**src/rtl/muldiv_ctrl_pkg.sv**
```systemverilog
// ---------------------------------------------------------------------------
// muldiv_ctrl_pkg
// Shared definitions for the multiply/divide sequencing controller and for
// the Hi/Lo source mux that consumes hilo_src.
//   state_t        : controller FSM state encoding
//   HILO_SRC_MULT  : hilo_src value selecting the multiplier result
//   HILO_SRC_DIV   : hilo_src value selecting the divider result
// ---------------------------------------------------------------------------
package muldiv_ctrl_pkg;

   typedef enum logic [2:0] {
      ST_IDLE      = 3'd0,
      ST_MULT_RUN  = 3'd1,
      ST_DIV_RUN   = 3'd2,
      ST_WRITE     = 3'd3,
      ST_DZERO_EXC = 3'd4
   } state_t;

   localparam logic HILO_SRC_MULT = 1'b0;
   localparam logic HILO_SRC_DIV  = 1'b1;

endpackage

```
**src/rtl/muldiv_ctrl_cycle_counter.sv**
```systemverilog
// ---------------------------------------------------------------------------
// muldiv_ctrl_cycle_counter
// Loadable down-counter that times one multiply/divide operation.
//   clk      : clock, all state on rising edge
//   reset    : synchronous active-high reset, clears the count
//   load     : load load_val (has priority over dec)
//   load_val : value loaded on load
//   dec      : decrement by one
//   zero     : count is zero (decoded from the count register)
// ---------------------------------------------------------------------------
module muldiv_ctrl_cycle_counter #(
   parameter int WIDTH = 5
) (
   input  logic             clk,
   input  logic             reset,
   input  logic             load,
   input  logic [WIDTH-1:0] load_val,
   input  logic             dec,
   output logic             zero
);

   logic [WIDTH-1:0] count_q;
   logic [WIDTH-1:0] count_d;

   always_comb begin
      count_d = count_q;
      if (load) begin
         count_d = load_val;
      end else if (dec) begin
         count_d = count_q - 1'b1;
      end
   end

   always_ff @(posedge clk) begin
      if (reset) begin
         count_q <= '0;
      end else begin
         count_q <= count_d;
      end
   end

   assign zero = (count_q == '0);

endmodule

```
**src/rtl/muldiv_ctrl.sv**
```systemverilog
// ---------------------------------------------------------------------------
// muldiv_ctrl
// Sequences one MULT or DIV operation: issues a start pulse, waits N_CYCLES
// cycles, then writes Hi/Lo for one cycle. A DIV with a zero divisor raises
// a one-cycle dzero exception instead of running.
//   clk        : clock
//   reset      : synchronous active-high reset
//   mult, div  : one-cycle requests (mult wins if both are high)
//   B_in       : divisor, tested for zero when div is accepted
//   mult_start : one-cycle multiplier start pulse
//   div_start  : one-cycle divider start pulse
//   busy       : operation in progress (RUN or WRITE)
//   Hi_write   : Hi register write enable
//   Lo_write   : Lo register write enable
//   hilo_src   : Hi/Lo input select (0 multiplier, 1 divider)
//   done       : completion pulse, coincident with Hi_write/Lo_write
//   dzero      : divide-by-zero exception pulse
// All outputs are flops, so no input reaches an output combinationally.
// ---------------------------------------------------------------------------
module muldiv_ctrl
   import muldiv_ctrl_pkg::*;
#(
   parameter int N_CYCLES = 32
) (
   input  logic        clk,
   input  logic        reset,
   input  logic        mult,
   input  logic        div,
   input  logic [31:0] B_in,
   output logic        mult_start,
   output logic        div_start,
   output logic        busy,
   output logic        Hi_write,
   output logic        Lo_write,
   output logic        hilo_src,
   output logic        done,
   output logic        dzero
);

   localparam int CNT_W = $clog2(N_CYCLES);
   localparam logic [CNT_W-1:0] CNT_LOAD = CNT_W'(N_CYCLES - 1);

   state_t state_q, state_d;
   logic   hilo_src_q, hilo_src_d;
   logic   mult_start_q, mult_start_d;
   logic   div_start_q, div_start_d;
   logic   busy_q, busy_d;
   logic   write_q, write_d;
   logic   dzero_q, dzero_d;
   logic   cnt_load, cnt_dec, cnt_zero;

   muldiv_ctrl_cycle_counter #(
      .WIDTH (CNT_W)
   ) u_cycle_counter (
      .clk      (clk),
      .reset    (reset),
      .load     (cnt_load),
      .load_val (CNT_LOAD),
      .dec      (cnt_dec),
      .zero     (cnt_zero)
   );

   always_comb begin
      state_d    = state_q;
      hilo_src_d = hilo_src_q;
      cnt_load   = 1'b0;
      cnt_dec    = 1'b0;
      case (state_q)
         ST_IDLE: begin
            if (mult) begin
               state_d    = ST_MULT_RUN;
               cnt_load   = 1'b1;
               hilo_src_d = HILO_SRC_MULT;
            end else if (div) begin
               if (B_in != 32'd0) begin
                  state_d    = ST_DIV_RUN;
                  cnt_load   = 1'b1;
                  hilo_src_d = HILO_SRC_DIV;
               end else begin
                  // hilo_src keeps the last accepted operation's select
                  state_d = ST_DZERO_EXC;
               end
            end
         end
         ST_MULT_RUN, ST_DIV_RUN: begin
            if (cnt_zero) begin
               state_d = ST_WRITE;
            end else begin
               cnt_dec = 1'b1;
            end
         end
         ST_WRITE, ST_DZERO_EXC: begin
            state_d = ST_IDLE;
         end
         default: begin
            state_d = ST_IDLE;
         end
      endcase

      // Outputs are registered from the next state so they line up with
      // the state they describe (Moore timing, one flop per output).
      mult_start_d = (state_q == ST_IDLE) && (state_d == ST_MULT_RUN);
      div_start_d  = (state_q == ST_IDLE) && (state_d == ST_DIV_RUN);
      busy_d       = (state_d == ST_MULT_RUN) || (state_d == ST_DIV_RUN) ||
                     (state_d == ST_WRITE);
      write_d      = (state_d == ST_WRITE);
      dzero_d      = (state_d == ST_DZERO_EXC);
   end

   always_ff @(posedge clk) begin
      if (reset) begin
         state_q      <= ST_IDLE;
         hilo_src_q   <= HILO_SRC_MULT;
         mult_start_q <= 1'b0;
         div_start_q  <= 1'b0;
         busy_q       <= 1'b0;
         write_q      <= 1'b0;
         dzero_q      <= 1'b0;
      end else begin
         state_q      <= state_d;
         hilo_src_q   <= hilo_src_d;
         mult_start_q <= mult_start_d;
         div_start_q  <= div_start_d;
         busy_q       <= busy_d;
         write_q      <= write_d;
         dzero_q      <= dzero_d;
      end
   end

   assign mult_start = mult_start_q;
   assign div_start  = div_start_q;
   assign busy       = busy_q;
   assign Hi_write   = write_q;
   assign Lo_write   = write_q;
   assign done       = write_q;
   assign hilo_src   = hilo_src_q;
   assign dzero      = dzero_q;

endmodule

```
**config.mk**
```make
export PLATFORM = ihp-sg13g2
export DESIGN_NAME = muldiv_ctrl
export DESIGN_NICKNAME = d
export VERILOG_FILES = /design/src/rtl/muldiv_ctrl_pkg.sv /design/src/rtl/muldiv_ctrl_cycle_counter.sv /design/src/rtl/muldiv_ctrl.sv
export SDC_FILE = /design/constraint.sdc
export NUM_CORES = 1
export LEC_CHECK = 0
export ABC_AREA = 0
export BUFFER_PORTS_ARGS = -buffer_cell sg13g2_buf_4
export CAP_MARGIN = 10
export CORE_AREA = 20 20 83 86
export DETAILED_ROUTE_END_ITERATION = 6
export DIE_AREA = 0 0 103 106
export SLEW_MARGIN = 20
export SYNTH_ARGS = -nofsm -noshare
export SYNTH_HDL_FRONTEND = slang
export SYNTH_SLANG_ARGS = --single-unit
```
**constraint.sdc**
```tcl
create_clock -name clk -period 1.59 [get_ports clk]
set_clock_uncertainty 0.05 [all_clocks]
set_input_delay 0.2385 -clock clk [delete_from_list [all_inputs] [get_ports clk]]
set_output_delay 0.2385 -clock clk [all_outputs]
set_load 0.05 [all_outputs]
```
# Word-level counts from Yosys, hierarchy flattened
# Index checks and enable logic that the tools add are counted.
dict set report totals {
  ram_bits 0
  register_bits 14
  mem_count 0
  latch_bits 0
  output_inout_bits 8
  rom_bits 0
}
dict set report classes {
  div 0
  order_cmp 0
  bitwise_logic 0
  n_shift 0
  addsub 1
  muxes 16
  reduce_logical 12
  n_eq_ne 6
  mul 0
}
# operator count
set op_table {}
lappend op_table {{32-bit nonzero test} 1}
lappend op_table {{3-bit two-way mux} 4}
lappend op_table {{5-bit two-way mux} 2}
lappend op_table {{3-bit by 2-bit equality test with 1-bit output (second input constant)} 3}
lappend op_table {{1-bit two-way mux} 9}
lappend op_table {{3-bit by 1-bit equality test with 1-bit output (second input constant)} 2}
lappend op_table {{3-bit one-hot mux with 2 select lines} 1}
lappend op_table {{2-bit nonzero test} 3}
lappend op_table {{5-bit zero test} 1}
lappend op_table {{5-bit by 1-bit subtractor with 5-bit output (second input constant)} 1}
lappend op_table {{3-bit equality test (second input constant)} 1}
lappend op_table {{3-bit zero test} 1}
lappend op_table {{3-bit AND reduction} 1}
lappend op_table {{1-bit logical AND} 2}
lappend op_table {{1-bit logical OR} 2}
lappend op_table {{2-bit OR reduction} 1}

# Logic depth before layout (Yosys ltp)
# Gate-level depths: netlist (run 1).
dict set report logic_depth {
  ltp_word 8
  depth_mapped 6
}

# By module
# A second synthesis (run 1) with hierarchy kept.
dict set report unflattened {
  hier_cells 86
  hier_area_um2 1420.7
}
# mod n_inst seq_area_each_um2 area_each_um2 cells_each
set modules_own_cells {}
lappend modules_own_cells {muldiv_ctrl 1 391.9 852.8 51}
lappend modules_own_cells {muldiv_ctrl_cycle_counter 1 244.9 567.9 35}

# Least setup slack after synthesis (run 1)
# No wires, ideal clock.
dict set report synth_path {
  kind {input-to-reg}
  startpoint {input port B_in[28]}
  endpoint {register u_cycle_counter.count_q[4]}
  path_stages 6
  setup_time_ns 0.138
  arrival_ns 1.186
  slack_ns 0.216
  path_buffers 0
  cell_sequence {nor4_2 > nand4_1 > o21ai_1 > nand3_1 > nor2b_2 > a221oi_1}
}
dict set report synth_between {
  elab_chain_len 6
  word_cells_on_any_way 7
}
# item line
set synth_lines {}
lappend synth_lines {{start: declaration} muldiv_ctrl.sv:29} ;# input logic [31:0] B_in,
lappend synth_lines {{32-bit nonzero test (*)} muldiv_ctrl.sv:75} ;# if (B_in != 32'd0) begin
lappend synth_lines {{1-bit two-way mux (*)} muldiv_ctrl.sv:75}
lappend synth_lines {{1-bit two-way mux (*)} muldiv_ctrl.sv:74} ;# end else if (div) begin
lappend synth_lines {{1-bit two-way mux (*)} muldiv_ctrl.sv:70} ;# if (mult) begin
lappend synth_lines {{1-bit two-way mux (*)} muldiv_ctrl.sv:68} ;# case (state_q)
lappend synth_lines {{5-bit two-way mux or 2-bit nonzero test (tied branches)} n/a}
lappend synth_lines {{end signal: assignment} muldiv_ctrl_cycle_counter.sv:38} ;# count_q <= count_d;
lappend synth_lines {{end: declaration} muldiv_ctrl_cycle_counter.sv:22} ;# logic [WIDTH-1:0] count_q;
# Every way passes the cells marked *; elsewhere a longest branch is shown, timed or not.
# A chain may end at the register's enable or synchronous reset.

# Worst setup path in the final report (run 1)
dict set report layout_path {
  startpoint {register u_cycle_counter.count_q[0]}
  endpoint {register u_cycle_counter.count_q[4]}
}
dict set report layout_between {
  elab_chain_len 4
  word_cells_on_any_way 7
}
# item
set layout_lines {}
lappend layout_lines {{branches (longest 4 deep; another with 5-bit by 1-bit subtractor with 5-bit output)}}
# Parallel ways; which one is timed is not known. The select of a mux whose other input is x is not followed.

==> results.sh, run 1 <==
export IMPL_grt_use_total_pct=4.64
export IMPL_ioPinCount=44
export IMPL_die_w_um=103
export IMPL_ctsResizeCount=0
export IMPL_drv_fanout=0
export IMPL_power_leakage_nw=118
export IMPL_clk_root_buffer_cell="buf_2"
export IMPL_nets=181
export IMPL_grt_pass1_wl_um=5380
export IMPL_area_growth_pct=53.5
export IMPL_finalMaxSlewViolations=0
export IMPL_first_global_vias=835
export IMPL_cts_htree_levels=1
export IMPL_worst_slew_pin_slew_ns=0.223
export IMPL_syn_inst=85
export IMPL_finalSetupViolCount=0
export IMPL_synthTopCellsByCount="dfrbpq_1, nor2_1, and2_1, nor4_2"
export IMPL_rows=16
export IMPL_ir_worst_vdd_mv=1.91
export IMPL_vias=749
export IMPL_hpwl_um=3030
export IMPL_cts_tree="built"
export IMPL_cts_max_path_buffers=2
export IMPL_ys_types=21
export IMPL_drt_metal2_wl_um=1440
export IMPL_post_drt_via_cell_ratio=5.20
export IMPL_p_total_mw=0.828
export IMPL_worstSetupPathType="register to register"
export IMPL_cts_made_buffers=3
export IMPL_taps=0
export IMPL_first_pass_iters=4
export IMPL_startpoint_type="register"
export IMPL_holdBufCountCts=0
export IMPL_fmax_mhz=708
export IMPL_cp_data_required_time_ns=1.58
export IMPL_grt_max_degree=8
export IMPL_chipHeight_um=106
export IMPL_syn_cell_area_mm2=0.00139
export IMPL_yosysWarningCount=1
export IMPL_critPathMaxFanout=7
export IMPL_finalHoldWorstSlack_ns=0.163
export IMPL_yosys_cell_count_top_type="dfrbpq_1"
export IMPL_grt_overflow_total=0
export IMPL_ys_seq_area_share_pct=45.8
export IMPL_synthFlopType="dfrbpq_1"
export IMPL_initialDrtViolationCount=37
export IMPL_die_area_mm2=0.0109
export IMPL_antenna_cells=0
export IMPL_clk_latency_ns=0.17
export IMPL_use_metal2_pct=10.1
export IMPL_setup_ws_ns=0.178
export IMPL_place_area_mm2=0.00210
export IMPL_start_util_pct=36.9
export IMPL_dr_wl_metal3_um=1900
export IMPL_status="finished clean"
export IMPL_drive_above_1_share_pct=38.2
export IMPL_fin_crit_sh_pct=88.8
export IMPL_rsz0062_at_grt="no"
export IMPL_yosys_top_cells_area="dfrbpq_1, nor4_2, nor2_1, and2_1, a221oi_1"
export IMPL_cp_end_kind="register"
export IMPL_grtUsagemetal3_pct=8.62
export IMPL_maxCapViolCount=0
export IMPL_clkTransAtPathRegs_ns=0.08
export IMPL_post_cts_setup_buffers=0
export IMPL_coreArea_mm2=0.00377
export IMPL_clock_sinks=13
export IMPL_metal4_usage_pct=0
export IMPL_critPathArrivalTime_ns=1.40
export IMPL_avgSynthCellArea_um2=16.4
export IMPL_final_hold_violation_count=0
export IMPL_drcViolationCount=0
export IMPL_fin_crit_ns=1.41
export IMPL_post_route_util_pct=56.6
export IMPL_wl_um=3410
export IMPL_detail_route_antenna_nets=0
export IMPL_final_cells=144
export IMPL_gp_congestion=0.621
export IMPL_avgRoutedWirePerCell_um=23.7
export IMPL_synth_top_area_share_pct=45.8
export IMPL_ys_ff_latch=13
export IMPL_relSlewSlack_pct=91.1
export IMPL_synth_area_leader_cell="dfrbpq_1"
export IMPL_dp_slack_ns=0.0942
export IMPL_fillers=207
export IMPL_place_inst=140
export IMPL_grt_antenna_before_repair=0
export IMPL_tns_ns=0
export IMPL_final_cell_area_mm2=0.00214
export IMPL_wl_metal4_um=68
export IMPL_top_usage_layer="Metal2"
export IMPL_power_density_mw_per_mm2=388
export IMPL_io_buffers=43
export IMPL_min_path_type="input pin to register"
==> report_power, final <==
| group | total, mW | internal [mW] | switching, mW |
|---|---|---|---|
| combinational | 0.214 | 0.111 | 0.103 |
| sequential | 0.512 | 0.490 | 0.0222 |
| clock | 0.102 | 0.0398 | 0.0626 |
| total | 0.828 | 0.641 | 0.187 |
==> kinds of logic (layout without fill, tap and decap cells) <==
family | after synthesis | in the layout | synth area share, %
AND/OR/NAND/NOR | 48 | 48 | 38.3
AO/OA/AOI/OAI | 13 | 13 | 10.0
flip-flops | 13 | 13 | 45.8
buffers and inverters | 9 | 56 | 3.91
other | 1 | 13 | 0.522
multiplexers | 1 | 1 | 1.43
==> sequential cells by signal (all words and copies together) (netlist names) <==
register	cells
dzero	1
mult_start	1
state_q	2
div_start	1
busy	1
Hi_write	1
hilo_src	1
u_cycle_counter.count_q	5
==> path summary, 6_finish.rpt <==
check | start | end | slack, ns | cells past startpoint
worst max-delay path | u_cycle_counter.count_q[0] | u_cycle_counter.count_q[4] | 0.18 | 6
worst min-delay path | reset | hilo_src | 0.16 | 2
worst max register to register | u_cycle_counter.count_q[0] | u_cycle_counter.count_q[4] | 0.18 | 6
worst min register to register | hilo_src | hilo_src | 0.26 | 2
==> cell type report <==
type	instances	area [um2]	area share (%)
Clock buffer	3	27.2	1.27
Clock inverter	1	5.44	0.255
Inverter	6	32.7	1.53
Multi-Input combinational cell	62	693	32.5
Sequential cell	13	637	29.8
Tie cell	13	94.3	4.42
Timing Repair Buffer	46	646	30.2
==> layer usage <==
| metal | part of all wire, % | vias to the layer above |
|---|---|---|
| Metal1 | - | 423 |
| Metal3 | 56 | 15 |
| Metal4 | 2.0 | 0 |
| Metal5 | 0 | - |
| Metal2 | 42 | 311 |
==> worst max-delay path: stages, from the launching register on <==
cell and delay, ns:
dfrbpq_1 0.25, nor4_1 0.23, and4_1 0.22, or4_1 0.10
nand3_1 0.14, nor2b_2 0.15, a221oi_1 0.15
==> cells in the final DEF (no fill, tap or decap) <==
cell | Yosys | layout
nand3_1 | 3 | 3
buf_2 | 0 | 3
buf_4 | 0 | 43
dfrbpq_1 | 13 | 13
tiehi | 1 | 13
o21ai_1 | 6 | 6
or2_1 | 1 | 1
mux2_2 | 1 | 1
buf_1 | 3 | 3
nor4_1 | 2 | 2
nor2_1 | 10 | 10
a21oi_1 | 3 | 3
or4_1 | 3 | 3
and2_1 | 7 | 7
nand4_1 | 2 | 2
nor3_1 | 3 | 3
inv_1 | 6 | 7
nand2_1 | 3 | 3
a221oi_1 | 4 | 4
nor2b_1 | 5 | 5
and4_1 | 1 | 1
nor2b_2 | 1 | 1
nor4_2 | 7 | 7
(Power assumes the default switching activity.)
==> run 2, diff against run 1 <==
Settings changed: CTS_BUF_LIST set to sg13g2_buf_4 sg13g2_buf_8.
==> run 2 against run 1 <==
Wire length rose by 0.44%. Core utilization rose by 0.43 points. Power rose by 4.7%. Critical path depth did not move.
==> results.sh, run 2 (same netlist as run 1, synthesis figures left out) <==
export IMPL_cts_tree="built"
export IMPL_drcViolationCount=0
export IMPL_final_hold_violation_count=0
export IMPL_clk_latency_ns=0.18
export IMPL_grt_max_degree=8
export IMPL_ctsResizeCount=0
export IMPL_area_growth_pct=54.6
export IMPL_grt_antenna_before_repair=0
export IMPL_critPathMaxFanout=7
export IMPL_min_path_type="input pin to register"
export IMPL_wl_um=3420
export IMPL_startpoint_type="register"
export IMPL_drt_metal2_wl_um=1490
export IMPL_grt_pass1_wl_um=5390
export IMPL_first_global_vias=840
export IMPL_clk_root_buffer_cell="buf_4"
export IMPL_start_util_pct=36.9
export IMPL_wl_metal4_um=32
export IMPL_largest_reg_flops=5
export IMPL_cts_htree_levels=1
export IMPL_final_cells=144
export IMPL_finalSetupViolCount=0
export IMPL_tns_ns=0
export IMPL_post_cts_setup_buffers=0
export IMPL_largest_register="u_cycle_counter.count_q"
export IMPL_chipHeight_um=106
export IMPL_post_drt_via_cell_ratio=5.12
export IMPL_worst_slew_pin_slew_ns=0.222
export IMPL_hpwl_um=3030
export IMPL_detail_route_antenna_nets=0
export IMPL_rsz0062_at_grt="no"
export IMPL_relSlewSlack_pct=91.1
export IMPL_cts_max_path_buffers=2
export IMPL_antenna_cells=0
export IMPL_final_cell_mix="buf_4, dfrbpq_1, tiehi"
export IMPL_holdBufCountCts=0
export IMPL_worstSetupPathType="register to register"
export IMPL_regArea_um2=637
export IMPL_fin_crit_sh_pct=88.9
export IMPL_fmax_mhz=708
export IMPL_power_density_mw_per_mm2=403
export IMPL_finalMaxSlewViolations=0
export IMPL_drive_above_1_share_pct=38.2
export IMPL_multiInputGateArea_um2=693
export IMPL_grt_overflow_total=0
export IMPL_avgRoutedWirePerCell_um=23.8
export IMPL_cts_made_buffers=3
export IMPL_mostFrequentLayoutCell="buf_4"
export IMPL_critPathArrivalTime_ns=1.40
export IMPL_ir_worst_vdd_mv=1.73
export IMPL_nets=181
export IMPL_largestRegisters="u_cycle_counter.count_q x5, state_q x2"
export IMPL_maxCapViolCount=0
export IMPL_ioPinCount=44
export IMPL_cp_data_required_time_ns=1.58
export IMPL_status="finished clean"
export IMPL_coreArea_mm2=0.00377
export IMPL_cp_end_kind="register"
export IMPL_p_total_mw=0.867
export IMPL_initialDrtViolationCount=30
export IMPL_place_inst=140
export IMPL_clkTransAtPathRegs_ns=0.05
export IMPL_drv_fanout=0
export IMPL_rows=16
export IMPL_io_buffers=43
export IMPL_first_pass_iters=4
export IMPL_grt_use_total_pct=4.73
export IMPL_taps=0
export IMPL_die_w_um=103
export IMPL_die_area_mm2=0.0109
export IMPL_clock_sinks=13
export IMPL_dr_wl_metal3_um=1890
export IMPL_fillers=209
export IMPL_vias=737
export IMPL_gp_congestion=0.621
export IMPL_power_leakage_nw=117
export IMPL_fin_crit_ns=1.41
[run 2: cell types whose count changed in the layout (fill, tap and decap cells not counted)]
cell,previous run,this run
buf_2,3,0
buf_4,43,46
[run 2: cell type report]
cell class                 count  area share (%)
inverter                       6            1.52
tie                           13            4.38
clock buffer                   3            2.02
clock inverter                 1           0.253
timing repair buffer          46            30.0
sequential                    13            29.6
multi-input combinational     62            32.2
[run 2: final timing paths]
check,start,to,slack [ns],cells after the start
setup reg to reg,u_cycle_counter.count_q[0],u_cycle_counter.count_q[4],0.18,6
setup / recovery,u_cycle_counter.count_q[0],u_cycle_counter.count_q[4],0.18,6
hold / removal,reset,hilo_src,0.16,2
hold reg to reg,hilo_src,hilo_src,0.26,2
[run 2: metrics by stage]
stage / area (um2) / hold WS [ns] / util, % / setup WS [ns]
floorplan: 1480 / 0.248 / - / 0.216
global placement: 2100 / 0.253 / 55.7 / 0.141
detailed placement: 2100 / 0.249 / 55.7 / 0.0942
CTS: 2150 / 0.164 / 57.0 / 0.180
global route: 2150 / 0.162 / 57.0 / 0.0758
finish: 2150 / 0.164 / 57.0 / 0.177
[run 2: critical path, stage by stage, from the launching register on]
cell and delay, ns:
dfrbpq_1 0.23, nor4_1 0.23, and4_1 0.23, or4_1 0.10
nand3_1 0.14, nor2b_2 0.15, a221oi_1 0.15
[run 2: power by group]
group | switching [mW] | total (mW) | internal, mW
clock network | 0.0675 | 0.139 | 0.0714
registers | 0.0221 | 0.515 | 0.493
logic | 0.102 | 0.213 | 0.111
total | 0.191 | 0.867 | 0.676
[run 2: layer usage]
layer   global-route usage [%]  vias up  share of wire [%]
Metal1                       -      424                  -
Metal2                    10.4      304                 44
Metal3                    8.72        9                 55
Metal4                       0        0               0.94
Metal5                       0        -                  0
==> run 3, diff against run 2 <==
Settings changed: ABC_AREA 0 to 1, PLACE_DENSITY set to 0.72.
==> run 3 against run 2 <==
Maximum frequency is 10% higher. Cell area rose by 13%. Critical path depth up 3. Synthesized cell count is 56% higher. Non-clock buffer count is 2 lower. Combinational power rose to 2.6 times the previous value. Critical endpoint is now u_cycle_counter.count_q[3]. Sequential share of layout area fell by 3.4 points. First-iteration DRC count is 20% higher. Wire length increased by 1.3%. Clock-buffer cell count unchanged.
==> results.sh, run 3 <==
export IMPL_area_growth_pct=44.2
export IMPL_worstSetupPathType="register to register"
export IMPL_final_cell_area_mm2=0.00243
export IMPL_p_total_mw=1.30
export IMPL_yosysWarningCount=1
export IMPL_io_buffers=43
export IMPL_post_drt_via_cell_ratio=4.50
export IMPL_yosys_top_cells_area="dfrbpq_1, nor2_2, nand2_1, nor2b_1, nand2_2"
export IMPL_rsz0062_at_grt="no"
export IMPL_die_area_mm2=0.0109
export IMPL_tns_ns=0
export IMPL_ir_worst_vdd_mv=4.18
export IMPL_cts_made_buffers=3
export IMPL_ys_seq_area_share_pct=37.8
export IMPL_power_leakage_nw=103
export IMPL_cts_max_path_buffers=2
export IMPL_grt_antenna_before_repair=0
export IMPL_taps=0
export IMPL_critPathMaxFanout=6
export IMPL_place_area_mm2=0.00238
export IMPL_grt_pass1_wl_um=5620
export IMPL_avgRoutedWirePerCell_um=18.2
export IMPL_final_cells=190
export IMPL_coreArea_mm2=0.00377
export IMPL_syn_cell_area_mm2=0.00169
export IMPL_yosys_cell_count_top_type="nand2_1"
export IMPL_syn_inst=133
export IMPL_power_density_mw_per_mm2=536
export IMPL_antenna_cells=0
export IMPL_clock_sinks=13
export IMPL_dp_slack_ns=0.245
export IMPL_finalSetupViolCount=0
export IMPL_wl_um=3460
export IMPL_drv_fanout=0
export IMPL_synthFlopType="dfrbpq_1"
export IMPL_fin_crit_sh_pct=80.5
export IMPL_grt_overflow_total=0
export IMPL_final_cell_mix="buf_4, nand2_1, nor2_2"
export IMPL_largestRegisters="u_cycle_counter.count_q x5, state_q x2"
export IMPL_place_inst=186
export IMPL_ctsResizeCount=0
export IMPL_startpoint_type="register"
export IMPL_mostFrequentLayoutCell="buf_4"
export IMPL_grt_max_degree=8
export IMPL_post_cts_setup_buffers=0
export IMPL_ys_ff_latch=13
export IMPL_finalHoldWorstSlack_ns=0.149
export IMPL_largest_reg_flops=5
export IMPL_critPathArrivalTime_ns=1.29
export IMPL_initialDrtViolationCount=36
export IMPL_finalMaxSlewViolations=0
export IMPL_cp_end_kind="register"
export IMPL_start_util_pct=44.7
export IMPL_cp_data_required_time_ns=1.60
export IMPL_synthTopCellsByCount="nand2_1, nor2_2, inv_1, nor2b_1, dfrbpq_1"
export IMPL_largest_register="u_cycle_counter.count_q"
export IMPL_relSlewSlack_pct=90.6
export IMPL_grt_use_total_pct=4.71
export IMPL_synth_top_area_share_pct=37.8
export IMPL_avgSynthCellArea_um2=12.7
export IMPL_drcViolationCount=0
export IMPL_gp_congestion=0.572
export IMPL_post_route_util_pct=64.4
export IMPL_min_path_type="input pin to register"
export IMPL_status="finished clean"
export IMPL_fmax_mhz=782
export IMPL_worst_slew_pin_slew_ns=0.236
export IMPL_first_global_vias=924
export IMPL_ioPinCount=44
export IMPL_first_pass_iters=4
export IMPL_clk_root_buffer_cell="buf_4"
export IMPL_holdBufCountCts=0
export IMPL_vias=855
export IMPL_clkTransAtPathRegs_ns=0.05
export IMPL_fin_crit_ns=1.28
export IMPL_cts_htree_levels=1
export IMPL_hpwl_um=3070
export IMPL_synth_area_leader_cell="dfrbpq_1"
export IMPL_nets=227
export IMPL_detail_route_antenna_nets=0
export IMPL_chipHeight_um=106
export IMPL_clk_latency_ns=0.17
export IMPL_drive_above_1_share_pct=41.6
export IMPL_setup_ws_ns=0.310
export IMPL_final_hold_violation_count=0
export IMPL_ys_types=21
export IMPL_die_w_um=103
export IMPL_maxCapViolCount=0
export IMPL_cts_tree="built"
export IMPL_rows=16
[run 3: changes by cell type in the layout (fill, tap and decap cells not counted), moves of 4 or more]
cell      change
and2_1        -7
inv_1         +9
a221oi_1      -4
nand2_2      +10
o21ai_1       -5
nor4_2        -7
nand2_1      +19
nor2b_1       +9
nor2_2       +18
[run 3: power breakdown]
group,switching (mW),total [mW],internal (mW)
clock network,0.0654,0.137,0.0714
logic,0.285,0.562,0.277
registers,0.0414,0.604,0.562
[run 3: critical path, cell delays in order, from the launching register on]
cell and delay (ns):
dfrbpq_1 0.21, nor2_2 0.10, nand4_1 0.17, nand2b_2 0.06, nand2_2 0.05, nand2_2 0.04, nand3_1 0.21, nand2_2 0.13
nand2_1 0.08, nor2b_1 0.08
[run 3: cell type report]
cell class | count | area, um2
Clock buffer | 3 | 43.5
Clock inverter | 1 | 5.44
Fill cell | 195 | 1340
Inverter | 18 | 103
Multi-Input combinational cell | 98 | 916
Sequential cell | 13 | 637
Tie cell | 13 | 94.3
Timing Repair Buffer | 44 | 631
[run 3: path summary, 6_finish.rpt]
kind                                      to  cells past startpoint                        from  slack [ns]
hold reg to reg                     hilo_src                      2                    hilo_src        0.27
hold / removal                      hilo_src                      2                       reset        0.15
setup / recovery  u_cycle_counter.count_q[3]                      9  u_cycle_counter.count_q[0]        0.31
setup reg to reg  u_cycle_counter.count_q[3]                      9  u_cycle_counter.count_q[0]        0.31
[run 3: cell families (layout without fill, tap and decap cells)]
| group | count (synthesis) | in the layout | share of synthesized area [%] |
|---|---|---|---|
| DFF | 13 | 13 | 37.8 |
| xor gates and xnor gates | 4 | 4 | 3.44 |
| AOI/OAI and AO/OA | 5 | 5 | 2.69 |
| and+or+nand+nor | 89 | 89 | 48.2 |
| other | 1 | 13 | 0.431 |
| buffers and inverters | 21 | 66 | 7.43 |
[run 3: routing by layer]
layer,wire [um],GRT usage [%]
Metal5,0,0
Metal4,30,0
Metal3,1540,7.80
Metal2,1890,11.6
